<file path="config.mk">
export PLATFORM = asap7
export DESIGN_NAME = fabric_frame_loader_flat
export DESIGN_NICKNAME = d
export VERILOG_FILES = /design/src/rtl/fabric_frame_loader_pkg.sv /design/src/rtl/fabric_frame_loader_if.sv /design/src/rtl/fabric_frame_loader_decoder.sv /design/src/rtl/fabric_frame_loader.sv /design/src/flat_wrapper.sv
export SDC_FILE = /design/constraint.sdc
export NUM_CORES = 1
export LEC_CHECK = 0
export ABC_AREA = 1
export BUFFER_PORTS_ARGS = -buffer_cell BUFx3_ASAP7_75t_R
export CAP_MARGIN = 20
export CORE_MARGIN = 1
export CORE_UTILIZATION = 25
export CORNER = WC
export DETAILED_ROUTE_END_ITERATION = 7
export GPL_TIMING_DRIVEN = 0
export PLACE_DENSITY_LB_ADDON = 0.05
export SYNTH_ARGS = -nofsm -noshare
export SYNTH_HDL_FRONTEND = slang
export SYNTH_SLANG_ARGS = --single-unit
</file>
<file path="constraint.sdc">
# times in ps, capacitances in fF
create_clock -name CLK -period 1580 [get_ports CLK]
set_input_delay 79 -clock CLK [delete_from_list [all_inputs] [get_ports CLK]]
set_output_delay 79 -clock CLK [all_outputs]
set_load 3 [all_outputs]
</file>
<file path="src/rtl/fabric_frame_loader_pkg.sv">
// fabric_cfg_pkg: shared constants and types for the configuration frame loader.
//   SYNC_WORD / DESYNC_WORD : stream framing words
//   COL_* / FRAME_*         : address word field positions
//   state_t                 : loader FSM state encoding
// Optional feature macro: FRAME_LOADER_CHECKSUM_EN adds the CHECK state.
package fabric_cfg_pkg;

  localparam logic [31:0] SYNC_WORD   = 32'hFAB0_FAB1;
  localparam logic [31:0] DESYNC_WORD = 32'hFAB0_FAB0;

  localparam int unsigned COL_LSB   = 8;
  localparam int unsigned COL_MSB   = 15;
  localparam int unsigned FRAME_LSB = 0;
  localparam int unsigned FRAME_MSB = 7;

  typedef enum logic [2:0] {
    IDLE,
    ADDR,
    DATA,
    STROBE
`ifdef FRAME_LOADER_CHECKSUM_EN
    , CHECK
`endif
  } state_t;

endpackage

</file>
<file path="src/rtl/fabric_frame_loader_if.sv">
// fabric_frame_loader_if: valid/ready word stream into the frame loader.
//   s_valid : source has a word
//   s_data  : stream word (FRAME_BITS wide)
//   s_ready : loader accepts the word this cycle
// Modports: master (bitstream source), slave (loader).
interface fabric_frame_loader_if #(
  parameter int unsigned FRAME_BITS = 32
);
  logic                  s_valid;
  logic [FRAME_BITS-1:0] s_data;
  logic                  s_ready;

  modport master (output s_valid, output s_data, input s_ready);
  modport slave  (input s_valid, input s_data, output s_ready);
endinterface

</file>
<file path="src/rtl/fabric_frame_loader_decoder.sv">
// frame_strobe_decoder: combinational column/frame to one-hot strobe decoder.
//   col, frame : frame address fields
//   en         : strobe output is all-zero when low
//   strobe     : one-hot, index = col*FRAMES_PER_COL + frame
module frame_strobe_decoder #(
  parameter int unsigned FRAMES_PER_COL = 20,
  parameter int unsigned NUM_COLS       = 8
) (
  input  logic [7:0]                         col,
  input  logic [7:0]                         frame,
  input  logic                               en,
  output logic [NUM_COLS*FRAMES_PER_COL-1:0] strobe
);
  localparam int unsigned NS = NUM_COLS * FRAMES_PER_COL;

  logic [31:0] idx;

  always_comb begin
    idx = 32'(col) * 32'(FRAMES_PER_COL) + 32'(frame);
    strobe = '0;
    for (int unsigned i = 0; i < NS; i++) begin
      strobe[i] = en && (idx == i);
    end
  end
endmodule

</file>
<file path="src/rtl/fabric_frame_loader.sv">
// fabric_frame_loader: sequences configuration stream words into fabric frames.
//   CLK, RESET   : clock (rising edge), asynchronous active-high reset
//   s            : slave stream port (s_valid, s_data, s_ready)
//   FrameData    : registered frame data to the fabric rows
//   FrameStrobe  : registered one-hot frame write strobe
//   cfg_busy     : between sync and desync
//   cfg_done     : sticky, set on a clean desync
//   cfg_err      : sticky, set on bad address (or checksum mismatch)
// Optional: define FRAME_LOADER_CHECKSUM_EN to verify a running XOR of
// all data words against the word following DESYNC.
module fabric_frame_loader
  import fabric_cfg_pkg::*;
#(
  parameter int unsigned FRAME_BITS     = 32,
  parameter int unsigned FRAMES_PER_COL = 20,
  parameter int unsigned NUM_COLS       = 8,
  parameter int unsigned STROBE_CYCLES  = 2
) (
  input  logic                               CLK,
  input  logic                               RESET,
  fabric_frame_loader_if.slave               s,
  output logic [FRAME_BITS-1:0]              FrameData,
  output logic [NUM_COLS*FRAMES_PER_COL-1:0] FrameStrobe,
  output logic                               cfg_busy,
  output logic                               cfg_done,
  output logic                               cfg_err
);
  localparam int unsigned NS = NUM_COLS * FRAMES_PER_COL;
  localparam int unsigned CW = $clog2(STROBE_CYCLES + 1);

  state_t          state_q, state_d;
  logic            ready_q;
  logic [7:0]      col_q, frame_q;
  logic [CW-1:0]   scnt_q;   // cycles spent in STROBE
  logic [CW-1:0]   sleft_q;  // strobe cycles still to run
  logic [NS-1:0]   dec_strobe;

  logic            xfer, addr_ok, strobe_load;
  logic            latch_addr, load_data, start_cfg, end_ok, bad;
`ifdef FRAME_LOADER_CHECKSUM_EN
  logic [FRAME_BITS-1:0] csum_q;
`endif

  assign s.s_ready = ready_q;

  always_comb begin
    xfer        = s.s_valid && ready_q;
    addr_ok     = ({1'b0, s.s_data[COL_MSB:COL_LSB]} < 9'(NUM_COLS)) &&
                  ({1'b0, s.s_data[FRAME_MSB:FRAME_LSB]} < 9'(FRAMES_PER_COL));
    strobe_load = (state_q == STROBE) && (scnt_q == '0);
    state_d     = state_q;
    latch_addr  = 1'b0;
    load_data   = 1'b0;
    start_cfg   = 1'b0;
    end_ok      = 1'b0;
    bad         = 1'b0;
    case (state_q)
      IDLE: begin
        if (xfer && s.s_data == FRAME_BITS'(SYNC_WORD)) begin
          start_cfg = 1'b1;
          state_d   = ADDR;
        end
      end
      ADDR: begin
        if (xfer) begin
          if (s.s_data == FRAME_BITS'(DESYNC_WORD)) begin
`ifdef FRAME_LOADER_CHECKSUM_EN
            state_d = CHECK;
`else
            end_ok  = 1'b1;
            state_d = IDLE;
`endif
          end else if (addr_ok) begin
            latch_addr = 1'b1;
            state_d    = DATA;
          end else begin
            bad = 1'b1;
          end
        end
      end
      DATA: begin
        if (xfer) begin
          load_data = 1'b1;
          state_d   = STROBE;
        end
      end
      STROBE: begin
        if (scnt_q == CW'(STROBE_CYCLES - 1)) state_d = ADDR;
      end
`ifdef FRAME_LOADER_CHECKSUM_EN
      CHECK: begin
        if (xfer) begin
          if (s.s_data == csum_q) end_ok = 1'b1;
          else                    bad    = 1'b1;
          state_d = IDLE;
        end
      end
`endif
      default: state_d = IDLE;
    endcase
  end

  frame_strobe_decoder #(
    .FRAMES_PER_COL (FRAMES_PER_COL),
    .NUM_COLS       (NUM_COLS)
  ) u_dec (
    .col    (col_q),
    .frame  (frame_q),
    .en     (strobe_load),
    .strobe (dec_strobe)
  );

  // The strobe runs on its own down-counter so it can overlap the first
  // ADDR cycle: s_ready returns one cycle before the strobe falls.
  always_ff @(posedge CLK or posedge RESET) begin
    if (RESET) begin
      state_q     <= IDLE;
      ready_q     <= 1'b1;
      col_q       <= '0;
      frame_q     <= '0;
      scnt_q      <= '0;
      sleft_q     <= '0;
      FrameData   <= '0;
      FrameStrobe <= '0;
      cfg_busy    <= 1'b0;
      cfg_done    <= 1'b0;
      cfg_err     <= 1'b0;
    end else begin
      state_q <= state_d;
      ready_q <= (state_d != STROBE);
      if (state_q == STROBE) scnt_q <= scnt_q + CW'(1);
      else                   scnt_q <= '0;
      if (latch_addr) begin
        col_q   <= s.s_data[COL_MSB:COL_LSB];
        frame_q <= s.s_data[FRAME_MSB:FRAME_LSB];
      end
      if (load_data) FrameData <= s.s_data;
      if (strobe_load) begin
        FrameStrobe <= dec_strobe;
        sleft_q     <= CW'(STROBE_CYCLES);
      end else if (sleft_q != '0) begin
        sleft_q <= sleft_q - CW'(1);
        if (sleft_q == CW'(1)) FrameStrobe <= '0;
      end
      if (start_cfg) begin
        cfg_busy <= 1'b1;
        cfg_done <= 1'b0;
        cfg_err  <= 1'b0;
      end
      if (end_ok) begin
        cfg_busy <= 1'b0;
        cfg_done <= 1'b1;
      end
      if (bad) cfg_err <= 1'b1;
`ifdef FRAME_LOADER_CHECKSUM_EN
      if (state_q == CHECK && xfer) cfg_busy <= 1'b0;
`endif
    end
  end

`ifdef FRAME_LOADER_CHECKSUM_EN
  always_ff @(posedge CLK or posedge RESET) begin
    if (RESET)          csum_q <= '0;
    else if (start_cfg) csum_q <= '0;
    else if (load_data) csum_q <= csum_q ^ s.s_data;
  end
`endif

endmodule

</file>
<file path="src/flat_wrapper.sv">
// flat-port wrapper written by rule: the top's interface ports become plain ports
module fabric_frame_loader_flat import fabric_cfg_pkg::*;
#(
  parameter int unsigned FRAME_BITS     = 32,
  parameter int unsigned FRAMES_PER_COL = 20,
  parameter int unsigned NUM_COLS       = 8,
  parameter int unsigned STROBE_CYCLES  = 2
)
  (CLK, RESET, FrameData, FrameStrobe, cfg_busy, cfg_done, cfg_err, s_s_valid, s_s_data, s_s_ready);
  fabric_frame_loader_if #(.FRAME_BITS(FRAME_BITS)) s_i ();
  input  logic CLK;
  input  logic RESET;
  output logic [FRAME_BITS-1:0] FrameData;
  output logic [NUM_COLS*FRAMES_PER_COL-1:0] FrameStrobe;
  output logic cfg_busy;
  output logic cfg_done;
  output logic cfg_err;
  input wire logic [$bits(s_i.s_valid)-1:0] s_s_valid;
  input wire logic [$bits(s_i.s_data)-1:0] s_s_data;
  output wire logic [$bits(s_i.s_ready)-1:0] s_s_ready;
  assign s_i.s_valid = s_s_valid;
  assign s_i.s_data = s_s_data;
  assign s_s_ready = s_i.s_ready;
  fabric_frame_loader #(.FRAME_BITS(FRAME_BITS), .FRAMES_PER_COL(FRAMES_PER_COL), .NUM_COLS(NUM_COLS), .STROBE_CYCLES(STROBE_CYCLES)) u_core (.CLK(CLK), .RESET(RESET), .s(s_i), .FrameData(FrameData), .FrameStrobe(FrameStrobe), .cfg_busy(cfg_busy), .cfg_done(cfg_done), .cfg_err(cfg_err));
endmodule
</file>
=== Word level (Yosys, flattened, before mapping) ===
Cells that the tools add are included.

* Flip-flop bits (word level): 219
* Bits of input ports: 35
* Output and inout port bits: 196
* Word-level logic and storage cells: 390

* Add/sub/neg operators: 3
* Multiply operators: 1
* $lt $le $gt $ge: 2
* Equality and inequality tests: 167
* Mux-type cells: 33
* Reductions and logical operators: 173

{| class="wikitable"
|+ Operator list
! cell !! number
|-
| $eq 14x7->1 const B || 64
|-
| $mux 160 || 3
|-
| $eq 14x6->1 const B || 32
|-
| $eq 14x8->1 const B || 32
|-
| $eq 14x5->1 const B || 16
|-
| $logic_and 1x1->1 || 164
|-
| $eq 14x4->1 const B || 8
|-
| $eq 32x32->1 const B || 2
|-
| $eq 14x3->1 const B || 4
|-
| $logic_not 32->1 || 1
|-
| $eq 14x2->1 const B || 2
|-
| $mux 1 || 20
|-
| $mux 3 || 6
|-
| $add 13x8->14 || 1
|-
| $eq 14x1->1 const B || 1
|-
| $pmux 3 s4 || 1
|-
| $mul 8x3->11 const B || 1
|-
| $reduce_bool 2->1 || 5
|-
| $lt 8x4->1 const B || 1
|-
| $lt 8x5->1 const B || 1
|-
| $eq 3x2->1 const B || 2
|-
| $mux 2 || 3
|-
| $eq 2x1->1 const B || 2
|-
| $eq 3x1->1 const B || 1
|-
| other kinds (6) || 6
|}

=== Depth between registers and ports, before layout ===
Gate-level depths: netlist (run 1).

* Word-level depth: 7
* Gate-level depth with buffers: 15
* Mapped depth without buffers: 13

=== Hierarchy ===
A second synthesis (run 1) with hierarchy kept.

* Cell total of the unflattened synthesis: 1,145
* Area total of the unflattened synthesis: 168.312 µm²

{| class="wikitable"
|+ Modules (own cells, without submodules)
! module !! times used !! cells an instance !! area each (µm²) !! sequential area each (µm²)
|-
| fabric_frame_loader || 1 || 829 || 135.609 || 82.639
|-
| frame_strobe_decoder || 1 || 316 || 32.703 || 0.000
|}

=== Least setup slack after synthesis (run 1) ===
Ideal clock, no wire load.

* Path type: reg2reg
* Start point: reg u_core.col_q[3]
* End point: reg u_core.FrameStrobe[153]
* Library setup time: 40.1 ps
* Arrival time: 670.8 ps
* Required time: 1,539.9 ps
* Setup slack: 869.1 ps
* Cell stages (with the launch flop): 11
* Buffers on the path: 2
* Clock period less this slack: 710.9 ps
* Cells stage by stage: DFFASRHQNx1 > BUFx6f > NOR2x1 > FAx1 > NOR2x1 > NAND2x1 > AOI21x1 > OAI21x1 > BUFx6f > NAND3x2 > OAI21x1

* Cells in the longest elaborated chain, start to end: 5

{| class="wikitable"
|+ RTL lines
! what !! line !! RTL
|-
| from (decl) || fabric_frame_loader.sv:33 || <nowiki>logic [7:0] col_q, frame_q;</nowiki>
|-
| from (signal assigned) || fabric_frame_loader.sv:134 || <nowiki>col_q <= s.s_data[COL_MSB:COL_LSB];</nowiki>
|-
| $mul 8x3->11 || fabric_frame_loader_decoder.sv:19 || <nowiki>idx = 32'(col) * 32'(FRAMES_PER_COL) + 32'(frame);</nowiki>
|-
| $add 13x8->14 || fabric_frame_loader_decoder.sv:19 ||
|-
| $eq 14x8->1 || fabric_frame_loader_decoder.sv:22 || <nowiki>strobe[i] = en && (idx == i);</nowiki>
|-
| $logic_and 1x1->1 || fabric_frame_loader_decoder.sv:22 ||
|-
| $mux 160 || fabric_frame_loader.sv:138 || <nowiki>if (strobe_load) begin</nowiki>
|-
| to (signal assigned) || fabric_frame_loader.sv:139 || <nowiki>FrameStrobe <= dec_strobe;</nowiki>
|-
| to (decl) || fabric_frame_loader.sv:23 || <nowiki>output logic [NUM_COLS*FRAMES_PER_COL-1:0] FrameStrobe,</nowiki>
|}

No other way between the ends.
A chain may end at the register's enable or synchronous reset.

=== Worst setup path after layout (run 1) ===
* Start point: reg u_core.col_q[3]
* End point: reg u_core.FrameStrobe[53]

* Cells in the longest elaborated chain, start to end: 5

{| class="wikitable"
|+ RTL lines
! what !! line
|-
| $mul 8x3->11 || fabric_frame_loader_decoder.sv:19
|-
| $add 13x8->14 || fabric_frame_loader_decoder.sv:19
|-
| $eq 14x6->1 || fabric_frame_loader_decoder.sv:22
|-
| $logic_and 1x1->1 || fabric_frame_loader_decoder.sv:22
|-
| $mux 160 || fabric_frame_loader.sv:138
|}

No other way between the ends.

==> run metrics, run 1 <==
Inserted Clock Buffers 16; DR vias/cell 5.98; Final Max Slew Viols 0; internal power 0.000190 W; first-pass GRT wire length 6.61 mm; cell at the slowest stage of the critical path FAx1; P_sw 0.000104 W; Post-route DRC 0; crit path DAT 893 ps; CTS sink cnt 218; die area 755 sq um; Post-Syn Area 162 sq um; Total GRT Usage 7.16%; Worst setup endpoint u_core.FrameStrobe[53]; Mapped Avg Cell Area 0.147 sq um; register share of total power 35.1%; WL/cell 2.44 um; crit path time final 812 ps; clock skew 9.77 ps; 1st-pass router iterations 3; Worst-path clk slew 22 ps; initial core utilization 25.1%; VDD IR max 770 uV; outcome completed; logic gate share of total power 28.5%; num ports 231; deepest clock path buffer count 3; CP bufs+invs 2; Clock Power Share 36.4%; Pleak 2560 nW; Hold-fix buffers, CTS 34; clock latency on the worst-skew pair 120 ps; Root Buffer BUFx8; critical-path cell list BUFx6f > NOR2x1 > FAx1 > NOR2x1 > NAND2x1 > AOI21x1 > OAI21x1 > BUFx6f > NAND3x2 > OAI21x1; worst slew pin tran 271 ps; most common cell after layout, fill and taps aside INVx1; num rows 94; final hold vios 0; DR iter-0 viols 176; largest net degree at the start of global routing 35; Synth cell types 36; reg2reg end u_core.FrameStrobe[53]; overflow left after global routing 0; FF-to-FF path depth 10; Final nets 1653; hold crit path type input port to flop; hold_ws 12.7 ps; MaxCap Viol Count 0; core area 646 sq um; Resize count post-CTS 0; Crit. End Element flop; Cells after Synth 1107; H-Tree Depth 1; Net Sw Frac 34.9%; R2R Setup Slk 768 ps; Slew headroom 15.2%; Fmax 1230 MHz; antenna-violating nets left 0; R2R Path Start u_core.col_q[3]; final cycle utilization of the critical path 51.4%; Crit. path cell count 10; Chip Width 27.5 um; critical path startpoint u_core.col_q[3]; PortBufs 230; vias in the first global route 10003; final setup vio count 0; Startpoint Class flop; Yosys warnings 1; share of layout cells above drive strength 1 24.4%; Post-Route WL 4.53 mm; Seq/Total Area, Yosys 50.9%; Die Span Y 27.5 um; Post-CTS Setup Bufs 0; Pwr Density 1420 nW/um^2; Area Growth Syn to Fin 29.1%; Largest stage delay, worst path 188 ps; DR vias 11105; RSZ-0062 raised after global routing no; TritonCTS clock tree built; ranking of synthesized cells by area DFFASRHQNx1, OAI21x1, NAND2x1; number of synthesized register bits 218; share of the synthesized area in the top cell type 50.9%; pre-CTS WS 764 ps; Final WS setup 768 ps; GPL Wtd Cong 0.529; DP HPWL 3.27 mm; CP Max Fanout 10; ant diodes 0; worst path required time 1661 ps; CP delay by family, top simple AND/OR/NAND/NOR gates; critical path class flop to flop; largest area contributor in the netlist DFFASRHQNx1; most frequent cells in the layout INVx1, BUFx3, DFFASRHQNx1, TIEHIx1, NAND2x1
[flip-flops by register name, summed over array words and instances, names as in the netlist]
signal / count
u_core.FrameStrobe: 160
u_core.frame_q: 8
u_core.FrameData: 32
u_core.s.s_ready: 1
u_core.cfg_err: 1
u_core.cfg_busy: 1
u_core.scnt_q: 2
u_core.cfg_done: 1
u_core.state_q: 2
u_core.col_q: 8
u_core.sleft_q: 2
[cell usage after synthesis]
| library cell | n |
|---|---|
| NOR2x2 | 4 |
| AOI21x1 | 11 |
| XOR2x1 | 1 |
| AND4x1 | 5 |
| NOR2x1 | 91 |
| OAI21x1 | 173 |
| OR5x1 | 1 |
| BUFx12f | 9 |
| AOI211x1 | 1 |
| INVx1 | 235 |
| TIEHIx1 | 1 |
| MAJx2 | 1 |
| OR3x1 | 9 |
| NAND3x1 | 10 |
| NOR3x1 | 1 |
| NAND2x2 | 11 |
| AND2x2 | 9 |
| AND3x1 | 5 |
| BUFx4f | 1 |
| BUFx3 | 1 |
| BUFx2 | 28 |
| OAI22x1 | 1 |
| AND5x1 | 3 |
| BUFx6f | 5 |
| DFFASRHQNx1 | 218 |
| XNOR2x2 | 2 |
| OA21x2 | 1 |
| NAND2x1 | 191 |
| XOR2x2 | 7 |
| AO21x1 | 44 |
| OR2x2 | 5 |
| OR4x1 | 3 |
| INVx3 | 2 |
| FAx1 | 5 |
| INVx2 | 2 |
| NAND3x2 | 10 |
[per-stage QoR]
stage	TNS, ps	area [sq um]	power, W	util [%]	cells
after floorplan	0	172	0.000167	-	1324
after global placement	-8527	199	0.000190	30.8	1790
after detailed placement	0	201	0.000190	31.1	1797
after CTS	0	210	0.000301	32.5	1856
after global routing	0	210	0.000309	32.5	1856
final	0	210	0.000297	32.5	1856
[cell families after synthesis]
logic type      Yosys count  share of synthesized area, %
other cells               1                        0.0269
xor+xnor                 10                         0.997
fa+ha+maj                 6                         0.710
flops                   218                          50.9
simple gates            358                          21.7
buf+inv                 283                          9.78
compound gates          231                          15.9
[power groups by stage]
stage	combinational [W]	clock, W	sequential, W
after CTS	0.0000858	0.000111	0.000104
after detailed placement	0.0000845	0	0.000106
after global routing	0.0000895	0.000115	0.000105
after global placement	0.0000830	0	0.000107
after floorplan	0.0000612	0	0.000105
final	0.0000846	0.000108	0.000104
[how the worst min path moves through the flow]
stage	start	end	slack, ps	cells after the start
final	s_s_data[24]	u_core.FrameData[24]	13	3
after detailed placement	u_core.cfg_err	u_core.cfg_err	84	1
after global routing	s_s_data[20]	u_core.FrameData[20]	4	3
after floorplan	u_core.cfg_err	u_core.cfg_err	80	1
after global placement	u_core.cfg_err	u_core.cfg_err	84	1
after CTS	s_s_data[20]	u_core.FrameData[20]	7	3
[per-layer routing]
layer	up-vias	routed length [um]	global-route usage [%]
M2	6381	1960	17.5
M3	476	2120	13.9
M4	133	335	2.40
M7	-	0	0
M6	0	3	0
M5	2	111	1.21
M1	4113	-	-
[cell type report]
cell class	instances	area [sq um]
sequential	218	82.6
clock inverter	1	0.0729
timing repair buffer	271	24.8
inverter	239	10.6
fill	3143	436
clock buffer	24	5.89
tie	218	9.54
tap	236	6.88
buffer	44	5.34
multi-input combinational	605	63.8
[worst min-delay path, cell delays in order]
cell and delay (ps):
BUFx2 23, BUFx3 26, AO21x1 30
Note: power is estimated with default switching activity, not from simulation.
==> run 2: changes to the inputs <==
- clock period: 1580 -> 760 ps (I/O delays scaled with it)
==> run 2 against run 1 <==
Clock power increased by 110%. Combinational power increased by 130%. Sequential power increased by 110%. Core utilization increased by 0.78 points. Maximum frequency increased by 14%. Sequential share of layout area decreased by 0.93 points. Critical path type unchanged.
==> run metrics, run 2 (same netlist as run 1, synthesis figures left out) <==
first-pass GRT wire length 6.63 mm; internal power 0.000412 W; hold crit path type input port to flop; DR vias 11247; final hold vios 0; DP HPWL 3.23 mm; Net Sw Frac 34.9%; vias in the first global route 10386; largest net degree at the start of global routing 53; MaxCap Viol Count 0; worst slew pin tran 257 ps; DR iter-0 viols 176; critical path startpoint u_core.col_q[0]; beginning of the worst hold path s_s_data[8]; RSZ-0062 raised after global routing yes; design area 215 sq um; Root Buffer BUFx8; final cycle utilization of the critical path 93.9%; 1st-pass router iterations 3; num rows 94; Largest stage delay, worst path 134 ps; H-Tree Depth 1; WL/cell 2.35 um; core area 646 sq um; max FFs per register 160; cell at the slowest stage of the critical path NAND3x1; worst path required time 860 ps; most frequent CP cell NAND2x1; Crit. End Element flop; antenna-violating nets left 0; final setup vio count 0; Fmax 1400 MHz; Pwr Density 2970 nW/um^2; CTS sink cnt 218; Post-route DRC 0; R2R Path Start u_core.col_q[0]; Worst-path clk slew 21 ps; crit path time final 714 ps; dpl cell area 201 sq um; die area 755 sq um; Placed Cells incl. Taps 1794; critical-path cell list NOR2x1 > INVx1 > FAx1 > INVx1 > NAND2x1 > AOI21x1 > AOI21x1 > NAND2x1 > NAND2x1 > NOR2x2 > NAND3x1 > OAI21x1; total negative setup slack 0 ps; GPL Wtd Cong 0.539; ant diodes 0; critical path class flop to flop; register share of total power 33.9%; Slew headroom 19.8%; Clock Power Share 36.1%; Inserted Clock Buffers 16; Biggest register u_core.FrameStrobe; Post-Route WL 4.52 mm; num ports 231; most frequent cells in the layout INVx1, BUFx3, DFFASRHQNx1, TIEHIx1, NAND2x1; fin cells 1920; Startpoint Class flop; crit path DAT 814 ps; clock skew 10.8 ps; CP Max Fanout 10; logic gate share of total power 30.0%; clock latency on the worst-skew pair 121 ps; deepest clock path buffer count 3; PortBufs 230; Pleak 2640 nW; pre-CTS WS -43.2 ps; biggest registers after layout u_core.FrameStrobe x160, u_core.FrameData x32; Final Max Slew Viols 0; Die Span Y 27.5 um; DR vias/cell 5.86; TritonCTS clock tree built; P_sw 0.000222 W; Final nets 1716; overflow left after global routing 0; share of layout cells above drive strength 1 27.4%; VDD IR max 1320 uV; initial core utilization 25.1%; Chip Width 27.5 um; Final WS setup 46.5 ps; Area Growth Syn to Fin 32.2%; hold_ws 5.92 ps; outcome completed; Total GRT Usage 7.16%
[run 2: path summary, 6_finish.rpt]
kind	to	slack, ps	depth (start not counted)
max in group asynchronous	u_core.FrameStrobe[83]	571	8
min	u_core.col_q[0]	6	4
max reg2reg	u_core.FrameStrobe[109]	46	12
min reg2reg	u_core.cfg_err	83	1
min in group asynchronous	u_core.s.s_ready	29	6
max	u_core.FrameStrobe[109]	46	12
[run 2: worst max-delay path, delay by kind of cell, from the launching register on]
family                   cells  cell delay, ps
AO/OA/AOI/OAI                3             111
adder cells (fa/ha/maj)      1              70
AND/OR/NAND/NOR              6             316
buffers and inverters        2              70
flip-flops                   1             122
[run 2: power groups by stage]
stage	combinational (W)	clock, W	sequential [W]
6_report	0.000191	0.000230	0.000216
5_1_grt	0.000202	0.000244	0.000217
4_1_cts	0.000191	0.000235	0.000216
3_5_place_dp	0.000172	0	0.000220
3_3_place_gp	0.000170	0	0.000221
2_1_floorplan	0.000126	0	0.000218
[run 2: metrics by stage]
stage	total power [W]	utilization [%]
after floorplan	0.000344	-
after global placement	0.000391	30.8
after detailed placement	0.000392	31.1
after CTS	0.000643	33.1
after global routing	0.000663	33.2
final	0.000637	33.2
[run 2: what timing repair did]
action / CTS / global route
hold buffers: 93 / 2
hold endpoints to repair: 80 / 2
setup buffers: 3 / 2
pin swaps: 2 / 3
endpoints found under the setup margin: 160 / 105
[run 2: layout make-up]
type	count	area (sq um)
tie cells	218	9.54
inverters	239	10.6
multi-input cells	605	64.0
flip-flops and latches	218	82.6
well taps	236	6.88
fillers	3199	431
repair buffers	334	29.3
clock inverters	2	0.262
clock buffers	24	5.96
plain buffers	44	5.34
[run 2: layer usage]
layer / track usage (%) / vias to the layer above / wire (um)
M7: 0 / - / 0
M6: 0 / 0 / 0
M5: 1.28 / 0 / 124
M4: 2.55 / 130 / 356
M3: 13.9 / 447 / 2100
M2: 17.4 / 6430 / 1940
M1: - / 4240 / -
==> run 3: changes to the inputs <==
- RECOVER_POWER: unset -> 100
==> run 3 against run 2 <==
The run now ends with slew limit unresolved. Die area unchanged. Combinational power is 5% lower. Non-clock buffer count unchanged. First-iteration DRC count increased by 3.4%. Clock skew about the same. Final cell count unchanged. Global-route usage unchanged. Clock-buffer cell count stayed put. Highest routed layer unchanged. Maximum frequency is essentially flat. Design area is 2.0% lower.
==> run metrics, run 3 (same netlist as run 1, synthesis figures left out) <==
outcome complete, but fails checks; failing checks slew limit; M4 Routed Length 349 um; fin cells 1920; beginning of the worst hold path s_s_data[8]; pre-CTS WS -43.2 ps; Chip Width 27.5 um; first-pass GRT wire length 6.63 mm; Startpoint Class flop; Placed Cells incl. Taps 1794; Final nets 1716; share of layout cells above drive strength 1 27.4%; H-Tree Depth 1; overflow left after global routing 0; TritonCTS clock tree built; filler instances 3271; Area Growth Syn to Fin 29.5%; initial core utilization 25.1%; vias in the first global route 10386; Finished Core Util 32.6%; R2R Setup Slk 47 ps; GPL Wtd Cong 0.539; RSZ-0062 raised after global routing yes; Worst-path clk slew 21 ps; crit path DAT 814 ps; hold path endpoint u_core.col_q[0]; R2R Path Start u_core.col_q[0]; FF-to-FF path depth 12; Fmax 1400 MHz; Post-Route WL 4.52 mm; crit path time final 713 ps; core area 646 sq um; final cycle utilization of the critical path 93.9%; DR vias/cell 5.86; ant diodes 0; DR vias 11244; Inserted Clock Buffers 16; biggest registers after layout u_core.FrameStrobe x160, u_core.FrameData x32; DR iter-0 viols 182; CTS sink cnt 218; Post-route DRC 0; num ports 231; worst slew pin tran 370 ps; CP Max Fanout 10; Final WS setup 46.6 ps; worst path required time 860 ps; VDD IR max 1320 uV; most frequent cells in the layout BUFx2, INVx1, DFFASRHQNx1, TIEHIx1, NAND2x1; WL/cell 2.35 um; register share of total power 34.5%; Slew headroom -15.8%; clock skew 10.8 ps; largest net degree at the start of global routing 53; hold path depth 4; logic gate share of total power 29.0%; Pleak 2400 nW; Root Buffer BUFx8; Clock Power Share 36.5%; hold crit path type input port to flop; Pwr Density 2990 nW/um^2; critical path class flop to flop; Final Max Slew Viols 151; Total GRT Usage 7.16%; Crit. End Element flop; reg2reg end u_core.FrameStrobe[109]; P_sw 0.000221 W; deepest clock path buffer count 3; PortBufs 230; max FFs per register 160; clock latency on the worst-skew pair 121 ps; MaxCap Viol Count 0; Biggest register u_core.FrameStrobe; most common cell after layout, fill and taps aside BUFx2; num rows 94; Die Span Y 27.5 um; die area 755 sq um; hold_ws 5.96 ps; DP HPWL 3.23 mm; final hold vios 0; antenna-violating nets left 0; 1st-pass router iterations 3; M3 Wirelength 2.11 mm; dpl cell area 201 sq um; final setup vio count 0; design area 210 sq um; internal power 0.000404 W; M2 WL 1.95 mm; Net Sw Frac 35.2%
[run 3: changes by cell type in the layout (fill, tap and decap cells not counted)]
cell     previous run  this run
INVx6               2         1
BUFx2             125       328
INVx1             234       235
BUFx3             234        36
BUFx6f              8         7
BUFx24              3         0
BUFx16f            15        14
[run 3: through the flow]
step / TNS [ps] / power [W]
2_1_floorplan: 0 / 0.000344
3_3_place_gp: -17884 / 0.000391
3_5_place_dp: -5171 / 0.000392
4_1_cts: 0 / 0.000643
5_1_grt: -9.64 / 0.000654
6_report: 0 / 0.000628
[run 3: per-layer routing]
metal,vias to the layer above,global-route usage (%),share of wire (%)
M1,4240,-,-
M2,6431,17.4,43
M3,443,13.9,47
M4,130,2.55,7.7
M5,0,1.28,2.5
M6,0,0,0
M7,-,0,0
[run 3: timing repair]
action                                  in CTS  in global routing
endpoints found under the hold margin       80                  2
setup buffers                                3                  2
pin swaps                                    2                  3
hold buffers                                93                  2
endpoints found under the setup margin     160                105
[run 3: cell type report]
type | count | area [sq um] | share of cell area (%)
buffer | 44 | 5.34 | 2.54
clock buffer | 24 | 5.96 | 2.84
clock inverter | 2 | 0.262 | 0.125
inverter | 239 | 10.5 | 5.02
multi-input combinational | 605 | 64.0 | 30.5
sequential | 218 | 82.6 | 39.3
tap | 236 | 6.88 | 3.27
tie | 218 | 9.54 | 4.54
timing repair buffer | 334 | 25.0 | 11.9
[run 3: power groups by stage]
stage               clock network [W]  registers, W  logic [W]
finish                       0.000229      0.000216   0.000182
global route                 0.000244      0.000218   0.000193
CTS                          0.000235      0.000216   0.000191
detailed placement                  0      0.000220   0.000172
global placement                    0      0.000221   0.000170
floorplan                           0      0.000218   0.000126
[run 3: critical path, cell delays in order, from the launching register on]
cell         delay, ps
DFFASRHQNx1        122
NOR2x1              36
INVx1               24
FAx1                70
INVx1               46
NAND2x1             40
AOI21x1             25
AOI21x1             49
NAND2x1             25
NAND2x1             32
NOR2x2              48
NAND3x1            134
OAI21x1             37
[run 3: worst max-delay path by stage]
stage | startpoint | to | slack, ps | cells after the start
after floorplan | u_core.col_q[3] | u_core.FrameStrobe[153] | 49 | 10
after global placement | RESET | u_core.s.s_ready | -255 | 2
after detailed placement | u_core.col_q[3] | u_core.FrameStrobe[102] | -43 | 10
after CTS | u_core.col_q[0] | u_core.FrameStrobe[133] | 20 | 11
after global routing | u_core.col_q[0] | u_core.FrameStrobe[109] | -3 | 12
final | u_core.col_q[0] | u_core.FrameStrobe[109] | 47 | 12
